The PDK used here is IHP SG13G2 with a modified .lib file: the timing, capacitance and power values were changed, while the .lef, .gds and wire RC files are unchanged. All results below are for the modified .lib, and differ from what the original PDK gives.

### config.mk
export PLATFORM = ihp-sg13g2
export DESIGN_NAME = aurora_hls_link_monitor
export DESIGN_NICKNAME = d
export VERILOG_FILES = /design/src/rtl/aurora_hls_link_monitor.sv
export SDC_FILE = /design/constraint.sdc
export NUM_CORES = 1
export LEC_CHECK = 0
export BUFFER_PORTS_ARGS = -buffer_cell sg13g2_buf_2
export CELL_PAD_IN_SITES_DETAIL_PLACEMENT = 0
export CELL_PAD_IN_SITES_GLOBAL_PLACEMENT = 1
export CORE_MARGIN = 20
export CORE_UTILIZATION = 43
export CTS_CLUSTER_DIAMETER = 30
export DETAILED_ROUTE_END_ITERATION = 8
export GPL_TIMING_DRIVEN = 1
export LIB_FILES = /design/modified/sg13g2_stdcell_typ_1p20V_25C.lib
export PLACE_DENSITY = 0.79
export SYNTH_ARGS = -nofsm -noshare
export SYNTH_HDL_FRONTEND = slang
export SYNTH_SLANG_ARGS = --single-unit
### constraint.sdc
create_clock -name clk -period 2.2 [get_ports clk]
set_input_delay 0.44 -clock clk [delete_from_list [all_inputs] [get_ports clk]]
set_output_delay 0.44 -clock clk [all_outputs]
set_load 0.01 [all_outputs]
### src/rtl/aurora_hls_link_monitor.sv
// rtl/aurora_hls_link_monitor.sv - Aurora status / FIFO almost-full health monitor with saturating counters
// Optional run tracker (cur_run/max_run) enabled by defining AURORA_HLS_MONITOR_RUN_EN.
module aurora_hls_link_monitor #(
  parameter int                      STATUS_WIDTH = 13,
  parameter logic [STATUS_WIDTH-1:0] STATUS_OK    = 13'h11ff,
  parameter logic [STATUS_WIDTH-1:0] STATUS_MASK  = '1,
  parameter int                      NUM_FIFOS    = 2,
  parameter int                      CNT_WIDTH    = 32
) (
  input  logic                           clk,
  input  logic                           rst,
  input  logic [STATUS_WIDTH-1:0]        aurora_status,
  input  logic [NUM_FIFOS-1:0]           fifo_almost_full,
  input  logic                           clear,
  output logic                           status_ok,
  output logic [CNT_WIDTH-1:0]           core_status_not_ok_count,
  output logic [CNT_WIDTH-1:0]           core_status_drop_count,
  output logic [CNT_WIDTH-1:0]           core_status_max_run,
  output logic [NUM_FIFOS*CNT_WIDTH-1:0] fifo_overflow_count,
  output logic                           any_saturated
);

  localparam logic [CNT_WIDTH-1:0] CNT_MAX = {CNT_WIDTH{1'b1}};
  localparam logic [CNT_WIDTH-1:0] CNT_ONE = {{(CNT_WIDTH-1){1'b0}}, 1'b1};

  function automatic logic [CNT_WIDTH-1:0] sat_inc(input logic [CNT_WIDTH-1:0] v);
    return (v == CNT_MAX) ? v : v + CNT_ONE;
  endfunction

  logic                 ok;
  logic                 prev_ok;
  logic [NUM_FIFOS-1:0] prev_af;
  logic [CNT_WIDTH-1:0] not_ok_q, not_ok_d;
  logic [CNT_WIDTH-1:0] drop_q, drop_d;
  logic [CNT_WIDTH-1:0] ovf_q [NUM_FIFOS];
  logic [CNT_WIDTH-1:0] ovf_d [NUM_FIFOS];
  logic                 run_sat;
  logic                 sat_d;

  assign ok = ((aurora_status & STATUS_MASK) == (STATUS_OK & STATUS_MASK));

  always_comb begin
    not_ok_d = not_ok_q;
    drop_d   = drop_q;
    for (int i = 0; i < NUM_FIFOS; i++) ovf_d[i] = ovf_q[i];
    // clear wins over a same-cycle increment; edge history is kept
    if (clear) begin
      not_ok_d = '0;
      drop_d   = '0;
      for (int i = 0; i < NUM_FIFOS; i++) ovf_d[i] = '0;
    end else begin
      if (!ok) begin
        not_ok_d = sat_inc(not_ok_q);
        if (prev_ok) drop_d = sat_inc(drop_q);
      end
      for (int i = 0; i < NUM_FIFOS; i++) begin
        if (fifo_almost_full[i] && !prev_af[i]) ovf_d[i] = sat_inc(ovf_q[i]);
      end
    end
  end

  always_comb begin
    sat_d = (not_ok_d == CNT_MAX) || (drop_d == CNT_MAX) || run_sat;
    for (int i = 0; i < NUM_FIFOS; i++) begin
      if (ovf_d[i] == CNT_MAX) sat_d = 1'b1;
    end
  end

  always_ff @(posedge clk or posedge rst) begin
    if (rst) begin
      status_ok     <= 1'b0;
      prev_ok       <= 1'b1;
      prev_af       <= '0;
      not_ok_q      <= '0;
      drop_q        <= '0;
      any_saturated <= 1'b0;
      for (int i = 0; i < NUM_FIFOS; i++) ovf_q[i] <= '0;
    end else begin
      status_ok     <= ok;
      prev_ok       <= ok;
      prev_af       <= fifo_almost_full;
      not_ok_q      <= not_ok_d;
      drop_q        <= drop_d;
      any_saturated <= sat_d;
      for (int i = 0; i < NUM_FIFOS; i++) ovf_q[i] <= ovf_d[i];
    end
  end

  assign core_status_not_ok_count = not_ok_q;
  assign core_status_drop_count   = drop_q;

  for (genvar g = 0; g < NUM_FIFOS; g++) begin : g_ovf_out
    assign fifo_overflow_count[g*CNT_WIDTH +: CNT_WIDTH] = ovf_q[g];
  end

`ifdef AURORA_HLS_MONITOR_RUN_EN
  logic [CNT_WIDTH-1:0] run_q, run_d, max_q, max_d, run_inc;

  always_comb begin
    run_inc = sat_inc(run_q);
    run_d   = run_q;
    max_d   = max_q;
    if (clear) begin
      run_d = '0;
      max_d = '0;
    end else if (!ok) begin
      run_d = run_inc;
      if (run_inc > max_q) max_d = run_inc;
    end else begin
      run_d = '0;
    end
  end

  always_ff @(posedge clk or posedge rst) begin
    if (rst) begin
      run_q <= '0;
      max_q <= '0;
    end else begin
      run_q <= run_d;
      max_q <= max_d;
    end
  end

  // cur_run never exceeds max_run, so max_run alone covers saturation
  assign run_sat             = (max_d == CNT_MAX);
  assign core_status_max_run = max_q;
`else
  assign run_sat             = 1'b0;
  assign core_status_max_run = '0;
`endif

endmodule

### ihp-sg13g2_excerpts/config.mk
# Excerpt of ihp-sg13g2/config.mk
# The design's config.mk overrides what is set with ?=.
export DONT_USE_CELLS += \
sg13g2_lgcp_1 \
sg13g2_sighold \
sg13g2_slgcp_1 \
sg13g2_dfrbp_2
export MIN_ROUTING_LAYER    ?= Metal2
export MAX_ROUTING_LAYER    ?= Metal5
### ihp-sg13g2_excerpts/tech.lef
# Excerpt of ihp-sg13g2/lef/sg13g2_tech.lef
LAYER Metal2
  TYPE ROUTING ;
  DIRECTION VERTICAL ;
  PITCH 0.48 ;
  WIDTH 0.20 ;
END Metal2
LAYER Metal3
  TYPE ROUTING ;
  DIRECTION HORIZONTAL ;
  PITCH 0.42 ;
  WIDTH 0.20 ;
END Metal3
LAYER Metal4
  TYPE ROUTING ;
  DIRECTION VERTICAL ;
  PITCH 0.48 ;
  WIDTH 0.20 ;
END Metal4
LAYER Metal5
  TYPE ROUTING ;
  DIRECTION HORIZONTAL ;
  PITCH 0.42 ;
  WIDTH 0.20 ;
END Metal5
# Excerpt of ihp-sg13g2/lef/sg13g2_stdcell.lef
SITE CoreSite
  CLASS CORE ;
  SIZE 0.48 BY 3.78 ;
END CoreSite
### ihp-sg13g2_excerpts/setRC.tcl
# Excerpt of ihp-sg13g2/setRC.tcl
# Resistance in kohm and capacitance in pF, per um of wire. Final timing uses extracted values instead.
set_layer_rc -layer Metal2 -resistance 2.53519E-03 -capacitance 1.69121E-04
set_layer_rc -layer Metal3 -resistance 1.54329E-03 -capacitance 1.82832E-04
set_layer_rc -layer Metal4 -resistance 6.31424E-04 -capacitance 1.66454E-04
set_layer_rc -layer Metal5 -resistance 6.84051E-04 -capacitance 8.57431E-05
set_wire_rc -signal -resistance 2.07259E-03 -capacitance 1.73072E-04
set_wire_rc -clock -resistance 2.48603E-03 -capacitance 1.44812E-04
### ihp-sg13g2_excerpts/modified/cells.lib
/* modified .lib: these are not the original PDK's values */
/* Excerpt of the modified library that the flow read. It holds, for a selection of cell families,
   the type with the most instances after synthesis (run 1). It also covers part of the worst setup
   path after synthesis (run 1). Delay tables are given for some arcs of that path, cut to the rows
   and columns near its slews and loads. Where several tables fit an arc's edges, the slowest sets
   its delay; tables that set no delay on this path are left out. The other tables are samples, cut
   to their first index points. Other cells, attributes and tables are omitted. */
/* /design/modified/sg13g2_stdcell_typ_1p20V_25C.lib (modified) */
library (sg13g2_stdcell_typ_1p20V_25C) {
  delay_model : table_lookup;
  capacitive_load_unit (1,pf);
  leakage_power_unit : "1pW";
  time_unit : "1ns";
  voltage_unit : "1V";
  nom_voltage : 1.2;
  power_lut_template (POWER_7x7ds1) {
    variable_1 : input_transition_time;
    variable_2 : total_output_net_capacitance;
  }
  lu_table_template (TIMING_DELAY_7x7ds1) {
    variable_1 : input_net_transition;
    variable_2 : total_output_net_capacitance;
  }
  power_lut_template (passive_POWER_7x1ds1) {
    variable_1 : input_transition_time;
  }
  cell (sg13g2_a21oi_1) {
    area : 9.072;
    cell_leakage_power : 145.386;
    pin (Y) {
      direction : "output";
      function : "!((A1*A2)+B1)";
      max_capacitance : 0.3;
      timing () {
        related_pin : "A1";
        timing_sense : negative_unate;
        timing_type : combinational;
        cell_rise (TIMING_DELAY_7x7ds1) {
          index_1 ("0.0186, 0.0966");
          index_2 ("0.001, 0.0234");
          values ( \
            "0.0558231, 0.212657", \
            "0.0864509, 0.251283" \
          );
        }
      }
      internal_power () {
        related_pin : "B1";
        rise_power (POWER_7x7ds1) {
          index_1 ("0.0186, 0.0966, 0.174");
          index_2 ("0.001, 0.0234");
          values ( \
            "0.00268983, 0.00322651", \
            "0.00261853, 0.00292801", \
            "0.00280324, 0.0028362" \
          );
        }
      }
    }
    pin (A1) {
      direction : "input";
      capacitance : 0.00235086;
    }
    pin (A2) {
      direction : "input";
      capacitance : 0.0023786;
    }
    pin (B1) {
      direction : "input";
      capacitance : 0.00224507;
    }
  }
  cell (sg13g2_and2_1) {
    area : 9.072;
    cell_leakage_power : 116.969;
    pin (X) {
      direction : "output";
      function : "(A*B)";
      max_capacitance : 0.3;
    }
    pin (A) {
      direction : "input";
      capacitance : 0.00244086;
    }
    pin (B) {
      direction : "input";
      capacitance : 0.00243468;
    }
  }
  cell (sg13g2_and4_1) {
    area : 14.5152;
    pin (X) {
      direction : "output";
      function : "(A*B*C*D)";
      max_capacitance : 0.3;
      timing () {
        related_pin : "C";
        timing_sense : positive_unate;
        timing_type : combinational;
        cell_rise (TIMING_DELAY_7x7ds1) {
          index_1 ("0.0966, 0.174, 0.3294");
          index_2 ("0.001, 0.0234");
          values ( \
            "0.149226, 0.225215", \
            "0.168861, 0.245894", \
            "0.199773, 0.27968" \
          );
        }
      }
    }
    pin (A) {
      direction : "input";
      capacitance : 0.00227498;
    }
    pin (B) {
      direction : "input";
      capacitance : 0.00239596;
    }
    pin (C) {
      direction : "input";
      capacitance : 0.00239154;
    }
    pin (D) {
      direction : "input";
      capacitance : 0.00239918;
    }
  }
  cell (sg13g2_buf_1) {
    area : 7.2576;
    cell_leakage_power : 97.079;
    pin (X) {
      direction : "output";
      function : "A";
      max_capacitance : 0.3;
    }
    pin (A) {
      direction : "input";
      capacitance : 0.00167491;
    }
  }
  cell (sg13g2_buf_4) {
    area : 14.5152;
    pin (X) {
      direction : "output";
      function : "A";
      max_capacitance : 1.2;
      timing () {
        related_pin : "A";
        timing_sense : positive_unate;
        timing_type : combinational;
        cell_rise (TIMING_DELAY_7x7ds1) {
          index_1 ("0.0186, 0.0966, 0.174");
          index_2 ("0.001, 0.0936, 0.156");
          values ( \
            "0.0552729, 0.114248, 0.148585", \
            "0.0877984, 0.147696, 0.181855", \
            "0.110814, 0.172641, 0.206667" \
          );
        }
      }
    }
    pin (A) {
      direction : "input";
      capacitance : 0.00273959;
    }
  }
  cell (sg13g2_dfrbpq_1) {
    area : 48.9888;
    cell_leakage_power : 735.143;
    pin (Q) {
      direction : "output";
      function : "IQ";
      max_capacitance : 0.3;
      timing () {
        related_pin : "CLK";
        timing_sense : non_unate;
        timing_type : rising_edge;
        cell_rise (TIMING_DELAY_7x7ds1) {
          index_1 ("0.0186, 0.0966");
          index_2 ("0.001, 0.0234");
          values ( \
            "0.135991, 0.192754", \
            "0.168678, 0.225941" \
          );
        }
      }
    }
    pin (CLK) {
      direction : "input";
      capacitance : 0.00191108;
      internal_power () {
        rise_power (passive_POWER_7x1ds1) {
          index_1 ("0.0186, 0.0966");
          values ( \
            "0.0177853, 0.0171634" \
          );
        }
      }
    }
    pin (D) {
      direction : "input";
      capacitance : 0.000979538;
    }
    pin (RESET_B) {
      direction : "input";
      capacitance : 0.0035098;
    }
    ff (IQ,IQN) {
      clear : "RESET_B'";
      clocked_on : "CLK";
      next_state : "D";
    }
  }
  cell (sg13g2_inv_1) {
    area : 5.4432;
    cell_leakage_power : 73.7137;
    pin (Y) {
      direction : "output";
      function : "!(A)";
      max_capacitance : 0.3;
      timing () {
        related_pin : "A";
        timing_sense : negative_unate;
        timing_type : combinational;
        cell_rise (TIMING_DELAY_7x7ds1) {
          index_1 ("0.0186, 0.0966, 0.174");
          index_2 ("0.001, 0.0234, 0.039");
          values ( \
            "0.01748, 0.0721624, 0.108916", \
            "0.0338584, 0.108272, 0.146491", \
            "0.0420404, 0.136876, 0.179551" \
          );
        }
      }
    }
    pin (A) {
      direction : "input";
      capacitance : 0.00197854;
    }
  }
  cell (sg13g2_mux2_1) {
    area : 18.144;
    cell_leakage_power : 273.436;
    pin (X) {
      direction : "output";
      function : "(!S*A0)+(S*A1)";
      max_capacitance : 0.3;
      timing () {
        related_pin : "A0";
        timing_sense : positive_unate;
        timing_type : combinational;
        cell_rise (TIMING_DELAY_7x7ds1) {
          index_1 ("0.0186, 0.0966, 0.174");
          index_2 ("0.001, 0.0234");
          values ( \
            "0.0855388, 0.162", \
            "0.12399, 0.200812", \
            "0.150155, 0.227944" \
          );
        }
      }
    }
    pin (A0) {
      direction : "input";
      capacitance : 0.00230786;
    }
    pin (A1) {
      direction : "input";
      capacitance : 0.00239423;
    }
    pin (S) {
      direction : "input";
      capacitance : 0.00419176;
    }
  }
  cell (sg13g2_nand2_1) {
    area : 7.2576;
    cell_leakage_power : 134.055;
    pin (Y) {
      direction : "output";
      function : "!(A*B)";
      max_capacitance : 0.3;
      timing () {
        related_pin : "B";
        timing_sense : negative_unate;
        timing_type : combinational;
        cell_rise (TIMING_DELAY_7x7ds1) {
          index_1 ("0.0186, 0.0966");
          index_2 ("0.001, 0.0234");
          values ( \
            "0.0333637, 0.113699", \
            "0.0658181, 0.168176" \
          );
        }
      }
    }
    pin (A) {
      direction : "input";
      capacitance : 0.00210673;
    }
    pin (B) {
      direction : "input";
      capacitance : 0.00217403;
    }
  }
  cell (sg13g2_nand3b_1) {
    area : 12.7008;
    pin (Y) {
      direction : "output";
      function : "!(!A_N*B*C)";
      max_capacitance : 0.3;
      timing () {
        related_pin : "B";
        timing_sense : negative_unate;
        timing_type : combinational;
        cell_fall (TIMING_DELAY_7x7ds1) {
          index_1 ("0.0186, 0.0966, 0.174");
          index_2 ("0.001, 0.0234");
          values ( \
            "0.0708517, 0.242449", \
            "0.102095, 0.284683", \
            "0.1235, 0.32387" \
          );
        }
      }
    }
    pin (A_N) {
      direction : "input";
      capacitance : 0.00162247;
    }
    pin (B) {
      direction : "input";
      capacitance : 0.00217036;
    }
    pin (C) {
      direction : "input";
      capacitance : 0.00218258;
    }
  }
  cell (sg13g2_nor2_1) {
    area : 7.2576;
    cell_leakage_power : 113.605;
    pin (Y) {
      direction : "output";
      function : "!(A+B)";
      max_capacitance : 0.3;
    }
    pin (A) {
      direction : "input";
      capacitance : 0.00276702;
    }
    pin (B) {
      direction : "input";
      capacitance : 0.00265634;
    }
  }
  cell (sg13g2_nor3_2) {
    area : 16.3296;
    pin (Y) {
      direction : "output";
      function : "!(A+B+C)";
      max_capacitance : 0.6;
      timing () {
        related_pin : "C";
        timing_sense : negative_unate;
        timing_type : combinational;
        cell_rise (TIMING_DELAY_7x7ds1) {
          index_1 ("0.0186, 0.0966");
          index_2 ("0.001, 0.0468");
          values ( \
            "0.0365753, 0.200286", \
            "0.0549266, 0.223443" \
          );
        }
      }
    }
    pin (A) {
      direction : "input";
      capacitance : 0.00524132;
    }
    pin (B) {
      direction : "input";
      capacitance : 0.00523414;
    }
    pin (C) {
      direction : "input";
      capacitance : 0.00507038;
    }
  }
  cell (sg13g2_o21ai_1) {
    area : 9.072;
    cell_leakage_power : 121.574;
    pin (Y) {
      direction : "output";
      function : "!((A1+A2)*B1)";
      max_capacitance : 0.3;
      timing () {
        related_pin : "A1";
        timing_sense : negative_unate;
        timing_type : combinational;
        cell_rise (TIMING_DELAY_7x7ds1) {
          index_1 ("0.0186, 0.0966");
          index_2 ("0.001, 0.0234, 0.039");
          values ( \
            "0.0648363, 0.216918, 0.321054", \
            "0.0924879, 0.248351, 0.352762" \
          );
        }
      }
    }
    pin (A1) {
      direction : "input";
      capacitance : 0.00323669;
    }
    pin (A2) {
      direction : "input";
      capacitance : 0.00320698;
    }
    pin (B1) {
      direction : "input";
      capacitance : 0.00308124;
    }
  }
  cell (sg13g2_or2_1) {
    area : 9.072;
    cell_leakage_power : 153.959;
    pin (X) {
      direction : "output";
      function : "(A+B)";
      max_capacitance : 0.3;
      timing () {
        related_pin : "A";
        timing_sense : positive_unate;
        timing_type : combinational;
        cell_rise (TIMING_DELAY_7x7ds1) {
          index_1 ("0.0186, 0.0966, 0.174");
          index_2 ("0.001, 0.0234, 0.039");
          values ( \
            "0.0682037, 0.148033, 0.200587", \
            "0.113172, 0.193634, 0.246252", \
            "0.142171, 0.223685, 0.276254" \
          );
        }
      }
    }
    pin (A) {
      direction : "input";
      capacitance : 0.001975;
    }
    pin (B) {
      direction : "input";
      capacitance : 0.0018377;
    }
  }
  cell (sg13g2_tielo) {
    area : 7.2576;
    cell_leakage_power : 47.4354;
    pin (L_LO) {
      direction : "output";
      function : "0";
    }
  }
  cell (sg13g2_xor2_1) {
    area : 14.5152;
    cell_leakage_power : 203.299;
    pin (X) {
      direction : "output";
      function : "(A^B)";
      max_capacitance : 0.3;
      timing () {
        related_pin : "B";
        timing_sense : positive_unate;
        timing_type : combinational;
        when : "!A";
        cell_fall (TIMING_DELAY_7x7ds1) {
          index_1 ("0.0966, 0.174");
          index_2 ("0.001, 0.0234");
          values ( \
            "0.126761, 0.197223", \
            "0.150779, 0.223015" \
          );
        }
      }
      internal_power () {
        related_pin : "B";
        rise_power (POWER_7x7ds1) {
          index_1 ("0.0186, 0.0966, 0.174");
          index_2 ("0.001, 0.0234, 0.039");
          values ( \
            "0.0115776, 0.0108954, 0.0105427", \
            "0.0104422, 0.0103518, 0.0101239", \
            "0.0101886, 0.0102231, 0.0100559" \
          );
        }
      }
    }
    pin (A) {
      direction : "input";
      capacitance : 0.00511329;
    }
    pin (B) {
      direction : "input";
      capacitance : 0.00457069;
    }
  }
}
# results with the modified .lib
* Use of the excerpt's cells after synthesis (run 1) *
cells by type
  cell type         count  area of all instances (µm²)
  dfrbpq_1          133    6515.5
  a21oi_1           116    1052.4
  buf_1             93     675.0
  nor2_1            58     420.9
  nand2_1           55     399.2
  xor2_1            52     754.8
  o21ai_1           31     281.2
  and2_1            25     226.8
  inv_1             21     114.3
  and4_1            18     261.3
  or2_1             10     90.7
  mux2_1            5      90.7
  nor3_2            4      65.3
  nand3b_1          3      38.1
  buf_4             1      14.5
  tielo             1      7.3
  other types (19)  218    2453.0
  all cells         844    13461.0

* Slew, load and delay along the worst setup path after synthesis (run 1) *
Ideal clock, no wire load.

start of the path
  path type = input to register
  arrival at the input port = 0.4400 ns

arcs
  cell type  timing arc  edges         input slew (ns)  output load (pF)  cell delay (ns)
  nand3b_1   B to Y      rise to fall  0.0000           0.0016            0.0683
  buf_1      A to X      fall to fall  0.0570           0.0262            0.1021
  nor3_2     C to Y      fall to rise  0.0689           0.0205            0.1193
  and4_1     C to X      rise to rise  0.1316           0.0029            0.1644
  buf_4      A to X      rise to rise  0.0358           0.0259            0.0783
  nand4_1    D to Y      rise to fall  0.0338           0.0045            0.1460
  xor2_1     B to X      fall to fall  0.1197           0.0039            0.1432
  nand3b_1   A_N to Y    fall to fall  0.0693           0.0021            0.1302
  nand2_1    B to Y      fall to rise  0.0656           0.0023            0.0583
  nand4_1    C to Y      rise to fall  0.0410           0.0021            0.1204
  nand4_1    C to Y      fall to rise  0.0857           0.0010            0.0759

end of the path
  data arrival time = 1.6467 ns
  data required time = 2.0899 ns
  setup slack = 0.4432 ns

# results with the modified .lib
==> metrics.txt, run 1 <==
startpoint types=flop; DRC violation count after routing=0; Metal3 wire length=13600 µm; number of global-route vias before repair=6614; antenna diode count=0; fraction of layout cells with a size suffix above 1=0.203; Detail Placement HPWL=23000 µm; clock tree from TritonCTS=built; violated checks=max-fanout violations; Metal4 Routed Length=196 µm; post-layout min period=1.96 ns; quantity of hold-fixing buffers added after cts=0; max_slew headroom=0.871; cells along the critical path=nand4_1 > buf_1 > nor3_1 > nand4_1 > buf_2 > buf_1 > nor4_2 > xnor2_1 > or2_1 > o21ai_1 > nand4_1 > nand4_1; leakage component of the power=880 nW; Req. time, crit path=2.32 ns; period utilization=0.891; drt via density=6.13; maximum VDD drop=14700 µV; area of the core region=30700 µm²; sum of overflow across all layers after global routing=0; commonest non-fill, non-tap cells in the layout=buf_2, dfrbpq_1, a21oi_1, buf_1, nor2_1; final instance area=16300 µm²; startpoint-to-endpoint class of the critical path=flop to flop; count of endpoints failing hold in the final timing report=0; most common cell after layout, fill and taps aside=buf_2; die boundary height=217 µm; post-synth cell types=35; Final ANT Viol Nets=0; maximum fanout along the worst path=6; final std cells w/o fill=1044; horizontal extent of the die=217 µm; row count=46; clock tree skew after final layout=0.00410 ns; global-route wire length before repair=45800 µm; Highest Clock Rate=0.510 GHz; hold crit path type=flop to flop; total count of max-transition violations in the final report=0; tapcell count=0; Finished Core Util=0.530; number of levels in the clock H-tree=5; fraction of the yosys area taken by sequential cells=0.484; Placed Area=14700 µm²; global placer's final weighted congestion=0.558; DRT Metal2 WL=15900 µm; total routing resource utilization after global routing=0.0829; via count of the routed design=6400; initial antenna violation count=0; Finish-stage setup viols=0; setup TNS=0 ns; nets=1059; Yosys Warn Count=1; Worst-Skew Late Latency=0.24 ns; Root Buffer=buf_8; Area Growth Syn to Fin=20.8%; cell count after placement=988; dominant register cell in the synthesized netlist=dfrbpq_1; Pre-Repair DR Iteration Count=4; count of buffers inserted at the top-level ports=147; CTS Buf Count=49; final wirelength=29700 µm; sink count of the clock tree=133; average footprint of a synthesized cell=15.9 µm²; max-cap violation count=0; most repeated library cell on the critical path=nand4_1; First DRT Iteration DRCs=217; full die area=47100 µm²; largest net degree at the start of global routing=17; starting utilization of the core area=0.438; Max stage delay cell, worst path=nand4_1; Post-Synthesis Cells=844; number of max-fanout violations in the final report=1; run status=finished with violations; post-synthesis cell area=13500 µm²; Arrival @ worst endpoint=2.08 ns; transition time at the pin with the least slew margin=0.322 ns; synthesis-stage register bit count=133; CP endpoint kind=flop; CTS clk-pin slew, worst paths=0.02 ns; worst stage delay on the critical path=0.29 ns; number of top-level pins=180; power density over cell area=599 nW/µm²; Bufs on Longest Clock Path=3; unrepaired setup endpoints after global routing=no; power after layout=9.74 mW; detailed-route wire length per cell=28.4 µm
## logic make-up after synthesis
| family | share of synthesized area |
|---|---|
| buf+inv | 0.0693 |
| simple gates | 0.242 |
| flops | 0.484 |
| xor+xnor | 0.0895 |
| mux | 0.00674 |
| other cells | 0.000539 |
| compound gates | 0.108 |
## metal layers
layer | vias up | share of wire | global-route usage
Metal5 | - | 0 | 0
Metal4 | 0 | 0.0066 | 0
Metal3 | 46 | 0.46 | 0.138
Metal2 | 2992 | 0.53 | 0.200
Metal1 | 3362 | - | -
## layout make-up
| type | count | area (µm²) |
|---|---|---|
| fillers | 1780 | 14400 |
| flip-flops and latches | 133 | 6520 |
| multi-input cells | 584 | 6010 |
| repair buffers | 220 | 1870 |
| clock buffers | 49 | 1500 |
| tie cells | 32 | 232 |
| inverters | 21 | 114 |
| clock inverters | 5 | 27.2 |
## state kept, by name, indices dropped and copies added (netlist names)
register	flops
prev_ok	1
any_saturated	1
prev_af	2
status_ok	1
core_status_not_ok_count	32
fifo_overflow_count	64
core_status_drop_count	32
## cell usage after synthesis, types with 6 or more instances
master / count / area [µm²]
and4_1: 18 / 261
buf_1: 93 / 675
nor2_1: 58 / 421
xor2_1: 52 / 755
nand4_1: 47 / 512
xnor2_1: 31 / 450
a21oi_1: 116 / 1050
dfrbpq_1: 133 / 6520
a21o_1: 6 / 76.2
and2_1: 25 / 227
nor3_1: 14 / 127
o21ai_1: 31 / 281
and3_1: 10 / 127
buf_2: 9 / 81.6
inv_1: 21 / 114
nor4_1: 13 / 142
or2_1: 10 / 90.7
nand3_1: 49 / 445
nand2_1: 55 / 399
nand2b_1: 9 / 81.6
nor2b_1: 11 / 99.8
## through the flow
step	setup slack [ns]	hold WS, ns
finish	0.240	0.265
global placement	0.149	0.268
floorplan	0.258	0.268
global route	0.0736	0.247
CTS	0.110	0.243
detailed placement	0.0935	0.265
## worst max-delay path: cells and delay by family (launching register included)
kind,cells,cell delay [ns]
flip-flops,1,0.19
buffers and inverters,3,0.26
AO/OA/AOI/OAI,1,0.11
XOR/XNOR,1,0.13
AND/OR/NAND/NOR,7,1.16
## final timing paths
| path | endpoint | slack, ns | start | depth (start not counted) |
|---|---|---|---|---|
| max | any_saturated | 0.24 | core_status_drop_count[4] | 12 |
| min | fifo_overflow_count[55] | 0.27 | fifo_overflow_count[55] | 2 |
| max reg2reg | any_saturated | 0.24 | core_status_drop_count[4] | 12 |
| min reg2reg | fifo_overflow_count[55] | 0.27 | fifo_overflow_count[55] | 2 |
| max in group asynchronous | core_status_not_ok_count[1] | 1.16 | rst | 6 |
| min in group asynchronous | fifo_overflow_count[57] | 0.47 | rst | 2 |
## where the power goes
part           total (mW)  switching [mW]  internal (mW)
Combinational       0.131          0.0795         0.0515
Clock                4.31           0.703           3.60
Sequential           5.30         0.00640           5.30
Total                9.74           0.789           8.95
## what timing repair did
action | 4_1_cts | 5_1_grt
endpoints found under the setup margin | 0 | 1
setup buffers | 0 | 2
resized for setup | 0 | 0
endpoints found under the hold margin | 0 | 0
Power figures use the tool's default switching activity.
==> inputs of run 2 (changes only) <==
ABC_AREA = 1   (was not set)
PLACE_DENSITY = 0.81   (was 0.79)
# results with the modified .lib
==> run 2 against run 1 <==
The flow still finishes with violations (max-fanout violations); count of clock-buffer cells in the layout is the same; utilization about the same; non-clock buffer count is 5 higher; flip-flop and latch count did not move; maximum frequency shrank 0.65%; synthesized area rose by 21%; critical path type unchanged; critical endpoint unchanged.
==> metrics.txt, run 2 <==
Clk pwr share=0.443; row count=50; net switching power=0.820 mW; CTS clk-pin slew, worst paths=0.02 ns; number of global-route vias before repair=9115; depth of the worst register-to-register path=19; switching power share of the total=0.0839; total routing resource utilization after global routing=0.0900; via count of the routed design=8728; clock tree from TritonCTS=built; number of levels in the clock H-tree=5; die boundary height=235 µm; Area Growth Syn to Fin=19.0%; Req. time, crit path=2.35 ns; Highest Clock Rate=0.507 GHz; max_slew headroom=0.858; sequential power share=0.542; period utilization=0.897; DRC violation count after routing=0; Yosys Warn Count=1; Pre-Repair DR Iteration Count=5; First DRT Iteration DRCs=401; Bufs on Longest Clock Path=3; Final ANT Viol Nets=0; clock tree skew after final layout=0.00621 ns; post-layout min period=1.97 ns; synthesis-stage register bit count=133; drt via density=5.51; Finish-stage setup viols=0; initial antenna violation count=0; most common cell after layout, fill and taps aside=nor2_1; ranking of synthesized cells by instance count=nor2_1, inv_1, dfrbpq_1; CP endpoint kind=flop; count of endpoints failing hold in the final timing report=0; CTS Buf Count=49; hold crit path type=primary input to flop; tapcell count=0; top routing layer in use=Metal4; Finished Core Util=0.530; dominant register cell in the synthesized netlist=dfrbpq_1; count of buffers inserted at the top-level ports=147; run status=finished with violations; sink count of the clock tree=133; horizontal extent of the die=235 µm; final std cells w/o fill=1585; fraction of layout cells with a size suffix above 1=0.211; maximum VDD drop=7730 µV; power density over cell area=502 nW/µm²; number of flip-flops in the largest register=64; cell-internal power=8.95 mW; starting utilization of the core area=0.445; total count of max-transition violations in the final report=0; average footprint of a synthesized cell=12.2 µm²; global-route wire length before repair=58700 µm; unrepaired setup endpoints after global routing=no; DRT Metal2 WL=19600 µm; area of the core region=36700 µm²; max-cap violation count=0; sequential standard cell area=6520 µm²; post-synthesis cell area=16300 µm²; number of top-level pins=180; fraction of post-synthesis cell area in the top cell type by area=0.399; Post-Synthesis Cells=1341; Worst-Skew Late Latency=0.25 ns; startpoint types=flop; Detail Placement HPWL=30400 µm; most instantiated library cell after synthesis=nor2_1; Metal3 wire length=16700 µm; antenna diode count=0; fraction of the yosys area taken by sequential cells=0.399; footprint of the multi-input gates=7900 µm²; violated checks=max-fanout violations; Metal4 Routed Length=852 µm; nets=1600; Root Buffer=buf_8; Arrival @ worst endpoint=2.12 ns; maximum fanout along the worst path=4; largest net degree at the start of global routing=17; hold path cells=1; cell taking the most area after synthesis=dfrbpq_1; detailed-route wire length per cell=23.4 µm; sum of overflow across all layers after global routing=0; leading cell types by total area after synthesis=dfrbpq_1, nor2_1, inv_1; full die area=55200 µm²; setup TNS=0 ns; post-synth cell types=30; transition time at the pin with the least slew margin=0.355 ns; final-layout fill cell count=2274; final wirelength=37100 µm; cell count after placement=1522; commonest non-fill, non-tap cells in the layout=nor2_1, inv_1, buf_2, dfrbpq_1, nor3_1; portion of total power attributed to combinational logic=0.014; startpoint-to-endpoint class of the critical path=flop to flop; global placer's final weighted congestion=0.526; leakage component of the power=1040 nW; number of max-fanout violations in the final report=1; power after layout=9.77 mW
[run 2: worst paths after layout]
check | from | to | slack (ns)
setup / recovery | core_status_not_ok_count[18] | any_saturated | 0.23
hold / removal | fifo_almost_full[1] | prev_af[1] | 0.27
setup reg to reg | core_status_not_ok_count[18] | any_saturated | 0.23
hold reg to reg | core_status_drop_count[28] | core_status_drop_count[28] | 0.27
max in group asynchronous | rst | fifo_overflow_count[20] | 1.21
min in group asynchronous | rst | fifo_overflow_count[34] | 0.56
[run 2: logic make-up (layout without fill, tap and decap cells)]
group | Yosys count | after routing | share of synthesized area
compound gates | 56 | 56 | 0.0314
xor+xnor | 19 | 19 | 0.0169
buf+inv | 305 | 518 | 0.120
flops | 133 | 133 | 0.399
other cells | 1 | 32 | 0.000444
simple gates | 827 | 827 | 0.433
[run 2: metal layers]
| metal | global-route usage | vias to the layer above |
|---|---|---|
| Metal5 | 0 | - |
| Metal4 | 0.00167 | 0 |
| Metal3 | 0.146 | 137 |
| Metal2 | 0.221 | 3970 |
| Metal1 | - | 4621 |
[run 2: per-stage QoR]
stage / area (µm²) / setup WS [ns] / hold WS, ns
2_1_floorplan: 16600 / 0.258 / 0.266
3_3_place_gp: 17800 / -0.133 / 0.270
3_5_place_dp: 17800 / -0.162 / 0.272
4_1_cts: 19300 / 0.103 / 0.249
5_1_grt: 19500 / 0.00508 / 0.238
6_report: 19500 / 0.227 / 0.269
[run 2: power groups by stage]
stage          Sequential [mW]  Clock [mW]  Combinational [mW]
2_1_floorplan             5.34           0              0.0846
3_3_place_gp              5.33           0               0.137
4_1_cts                   5.30        4.36               0.138
5_1_grt                   5.30        4.48               0.158
6_report                  5.30        4.33               0.138
3_5_place_dp              5.33           0               0.138
[run 2: critical path, cell delays in order (launching register included)]
cell and delay, ns:
dfrbpq_1 0.19, nand2_2 0.10, nor3_2 0.09, nand2_2 0.12
nor3_2 0.12, nand2_2 0.10, nor2_2 0.07, buf_2 0.06
nor2_1 0.03, nor2_1 0.04, nand2_1 0.06, nor2_1 0.08
nand2_1 0.09, nor3_2 0.09, nand2_1 0.08, nor4_1 0.12
nand3_1 0.21, nor4_2 0.16, nor2_2 0.04, inv_2 0.02
[run 2: layout make-up]
cell class | count | area share
clock buffer | 49 | 0.0773
clock inverter | 5 | 0.00140
timing repair buffer | 225 | 0.0994
tie | 32 | 0.0119
sequential | 133 | 0.335
inverter | 239 | 0.0691
multi-input combinational | 902 | 0.406
[run 2: repair_timing]
action / in CTS / in global routing
setup endpoints to repair: 0 / 1
resized for setup: 0 / 10
hold buffers: 0 / 0
setup buffers: 0 / 9
==> inputs of run 3 (changes only) <==
REMOVE_ABC_BUFFERS = 1   (was not set)
# results with the modified .lib
==> run 3 against run 2 <==
The run still ends with max-fanout violations unresolved; routed wire length grew 0.33%; worst setup slack gained 0.045 ns; count of clock-buffer cells in the layout is the same; die area is the same; utilization shrank 0.059 points.
==> metrics.txt, run 3 (synthesis results as in run 2) <==
run status=finished with violations; violated checks=max-fanout violations; CP endpoint kind=flop; max_slew headroom=0.874; total count of max-transition violations in the final report=0; period utilization=0.877; quantity of hold-fixing buffers added after cts=0; Final ANT Viol Nets=0; hold crit path type=primary input to flop; startpoint types=flop; clock tree skew after final layout=0.00472 ns; number of flip-flops in the largest register=64; number of global-route vias before repair=8963; drt via density=5.43; Highest Clock Rate=0.519 GHz; initial antenna violation count=0; die boundary height=235 µm; sink count of the clock tree=133; Req. time, crit path=2.35 ns; number of max-fanout violations in the final report=1; Worst-Skew Late Latency=0.25 ns; maximum VDD drop=12800 µV; number of top-level pins=180; tapcell count=0; setup TNS=0 ns; sum of overflow across all layers after global routing=0; First DRT Iteration DRCs=373; starting utilization of the core area=0.445; antenna diode count=0; unrepaired setup endpoints after global routing=no; most common cell after layout, fill and taps aside=nor2_1; worst stage delay on the critical path=0.18 ns; total routing resource utilization after global routing=0.0897; power after layout=9.78 mW; horizontal extent of the die=235 µm; count of endpoints failing hold in the final timing report=0; area of the core region=36700 µm²; row count=50; post_cts resized=0; fraction of layout cells with a size suffix above 1=0.204; max-cap violation count=0; CTS clk-pin slew, worst paths=0.02 ns; post-layout min period=1.93 ns; global-route wire length before repair=58200 µm; number of levels in the clock H-tree=5; power density over cell area=503 nW/µm²; largest net degree at the start of global routing=17; transition time at the pin with the least slew margin=0.316 ns; CTS Buf Count=49; startpoint-to-endpoint class of the critical path=flop to flop; full die area=55200 µm²; combined buffer and inverter count along the critical path=2; Root Buffer=buf_8; maximum fanout along the worst path=8; Worst path top cell family by delay=simple AND/OR/NAND/NOR gates; cells along the critical path=nand2_2 > nor3_2 > nand2_2 > nor3_2 > nand2_2 > nor2_2 > buf_2 > nor2_1 > nor2_1 > nand2_1 > nor2_1 > nand2_1 > nor3_1 > nand2_1 > nor4_1 > nand3_1 > nor4_2 > nor2_2 > inv_2; global placer's final weighted congestion=0.538; count of buffers inserted at the top-level ports=147; final wirelength=37300 µm; clock tree from TritonCTS=built; DRC violation count after routing=0; via count of the routed design=8615; leakage component of the power=1030 nW; post-CTS setup buffer count=0; Arrival @ worst endpoint=2.08 ns; commonest non-fill, non-tap cells in the layout=nor2_1, inv_1, buf_2, dfrbpq_1, nor3_1; Finish-stage setup viols=0; Detail Placement HPWL=30700 µm; detailed-route wire length per cell=23.5 µm; Max stage delay cell, worst path=dfrbpq_1; Pre-Repair DR Iteration Count=4; Area Growth Syn to Fin=18.9%; nets=1603; Bufs on Longest Clock Path=3
## run 3: cell count changes in the layout (fill, tap and decap cells not counted)
| cell | before | now |
|---|---|---|
| buf_1 | 65 | 74 |
| buf_2 | 158 | 154 |
| nand2_1 | 68 | 71 |
| nand2_2 | 39 | 36 |
| buf_4 | 2 | 0 |
| nor2_1 | 440 | 441 |
| nor2_2 | 31 | 30 |
| nor3_1 | 98 | 99 |
| nor3_2 | 27 | 26 |
## run 3: power breakdown
group	switching [mW]	internal, mW	total, mW
Sequential	0.00461	5.30	5.30
Clock	0.738	3.61	4.34
Combinational	0.0879	0.0518	0.140
Total	0.830	8.95	9.78
## run 3: final timing paths
| kind | startpoint | to | slack [ns] | cells past startpoint |
|---|---|---|---|---|
| max | core_status_not_ok_count[18] | any_saturated | 0.27 | 19 |
| min | fifo_almost_full[0] | prev_af[0] | 0.27 | 1 |
| max reg2reg | core_status_not_ok_count[18] | any_saturated | 0.27 | 19 |
| min reg2reg | core_status_not_ok_count[24] | core_status_not_ok_count[24] | 0.27 | 2 |
| max in group asynchronous | rst | core_status_not_ok_count[19] | 1.17 | 6 |
| min in group asynchronous | rst | core_status_drop_count[15] | 0.49 | 2 |
## run 3: layer usage
layer	global-route usage	up-vias	wire, µm
Metal5	0	-	0
Metal4	0.00127	0	595
Metal3	0.147	99	17000
Metal2	0.218	3872	19700
Metal1	-	4644	-
## run 3: final cells by class
class / count / area, µm²
inverters: 239 / 1340
clock buffers: 49 / 1500
clock inverters: 5 / 27.2
multi-input cells: 902 / 7880
repair buffers: 228 / 1930
tie cells: 32 / 232
fillers: 2276 / 17300
flip-flops and latches: 133 / 6520
## run 3: through the flow
step | hold WS [ns] | instance area [µm²] | cells | setup slack, ns | util
floorplan | 0.266 | 16000 | 1306 | 0.258 | -
global placement | 0.263 | 17900 | 1534 | 0.0132 | 0.487
detailed placement | 0.265 | 17900 | 1534 | 0.0250 | 0.487
CTS | 0.243 | 19400 | 1588 | 0.184 | 0.529
global route | 0.236 | 19400 | 1588 | 0.0180 | 0.529
finish | 0.266 | 19400 | 1588 | 0.271 | 0.529
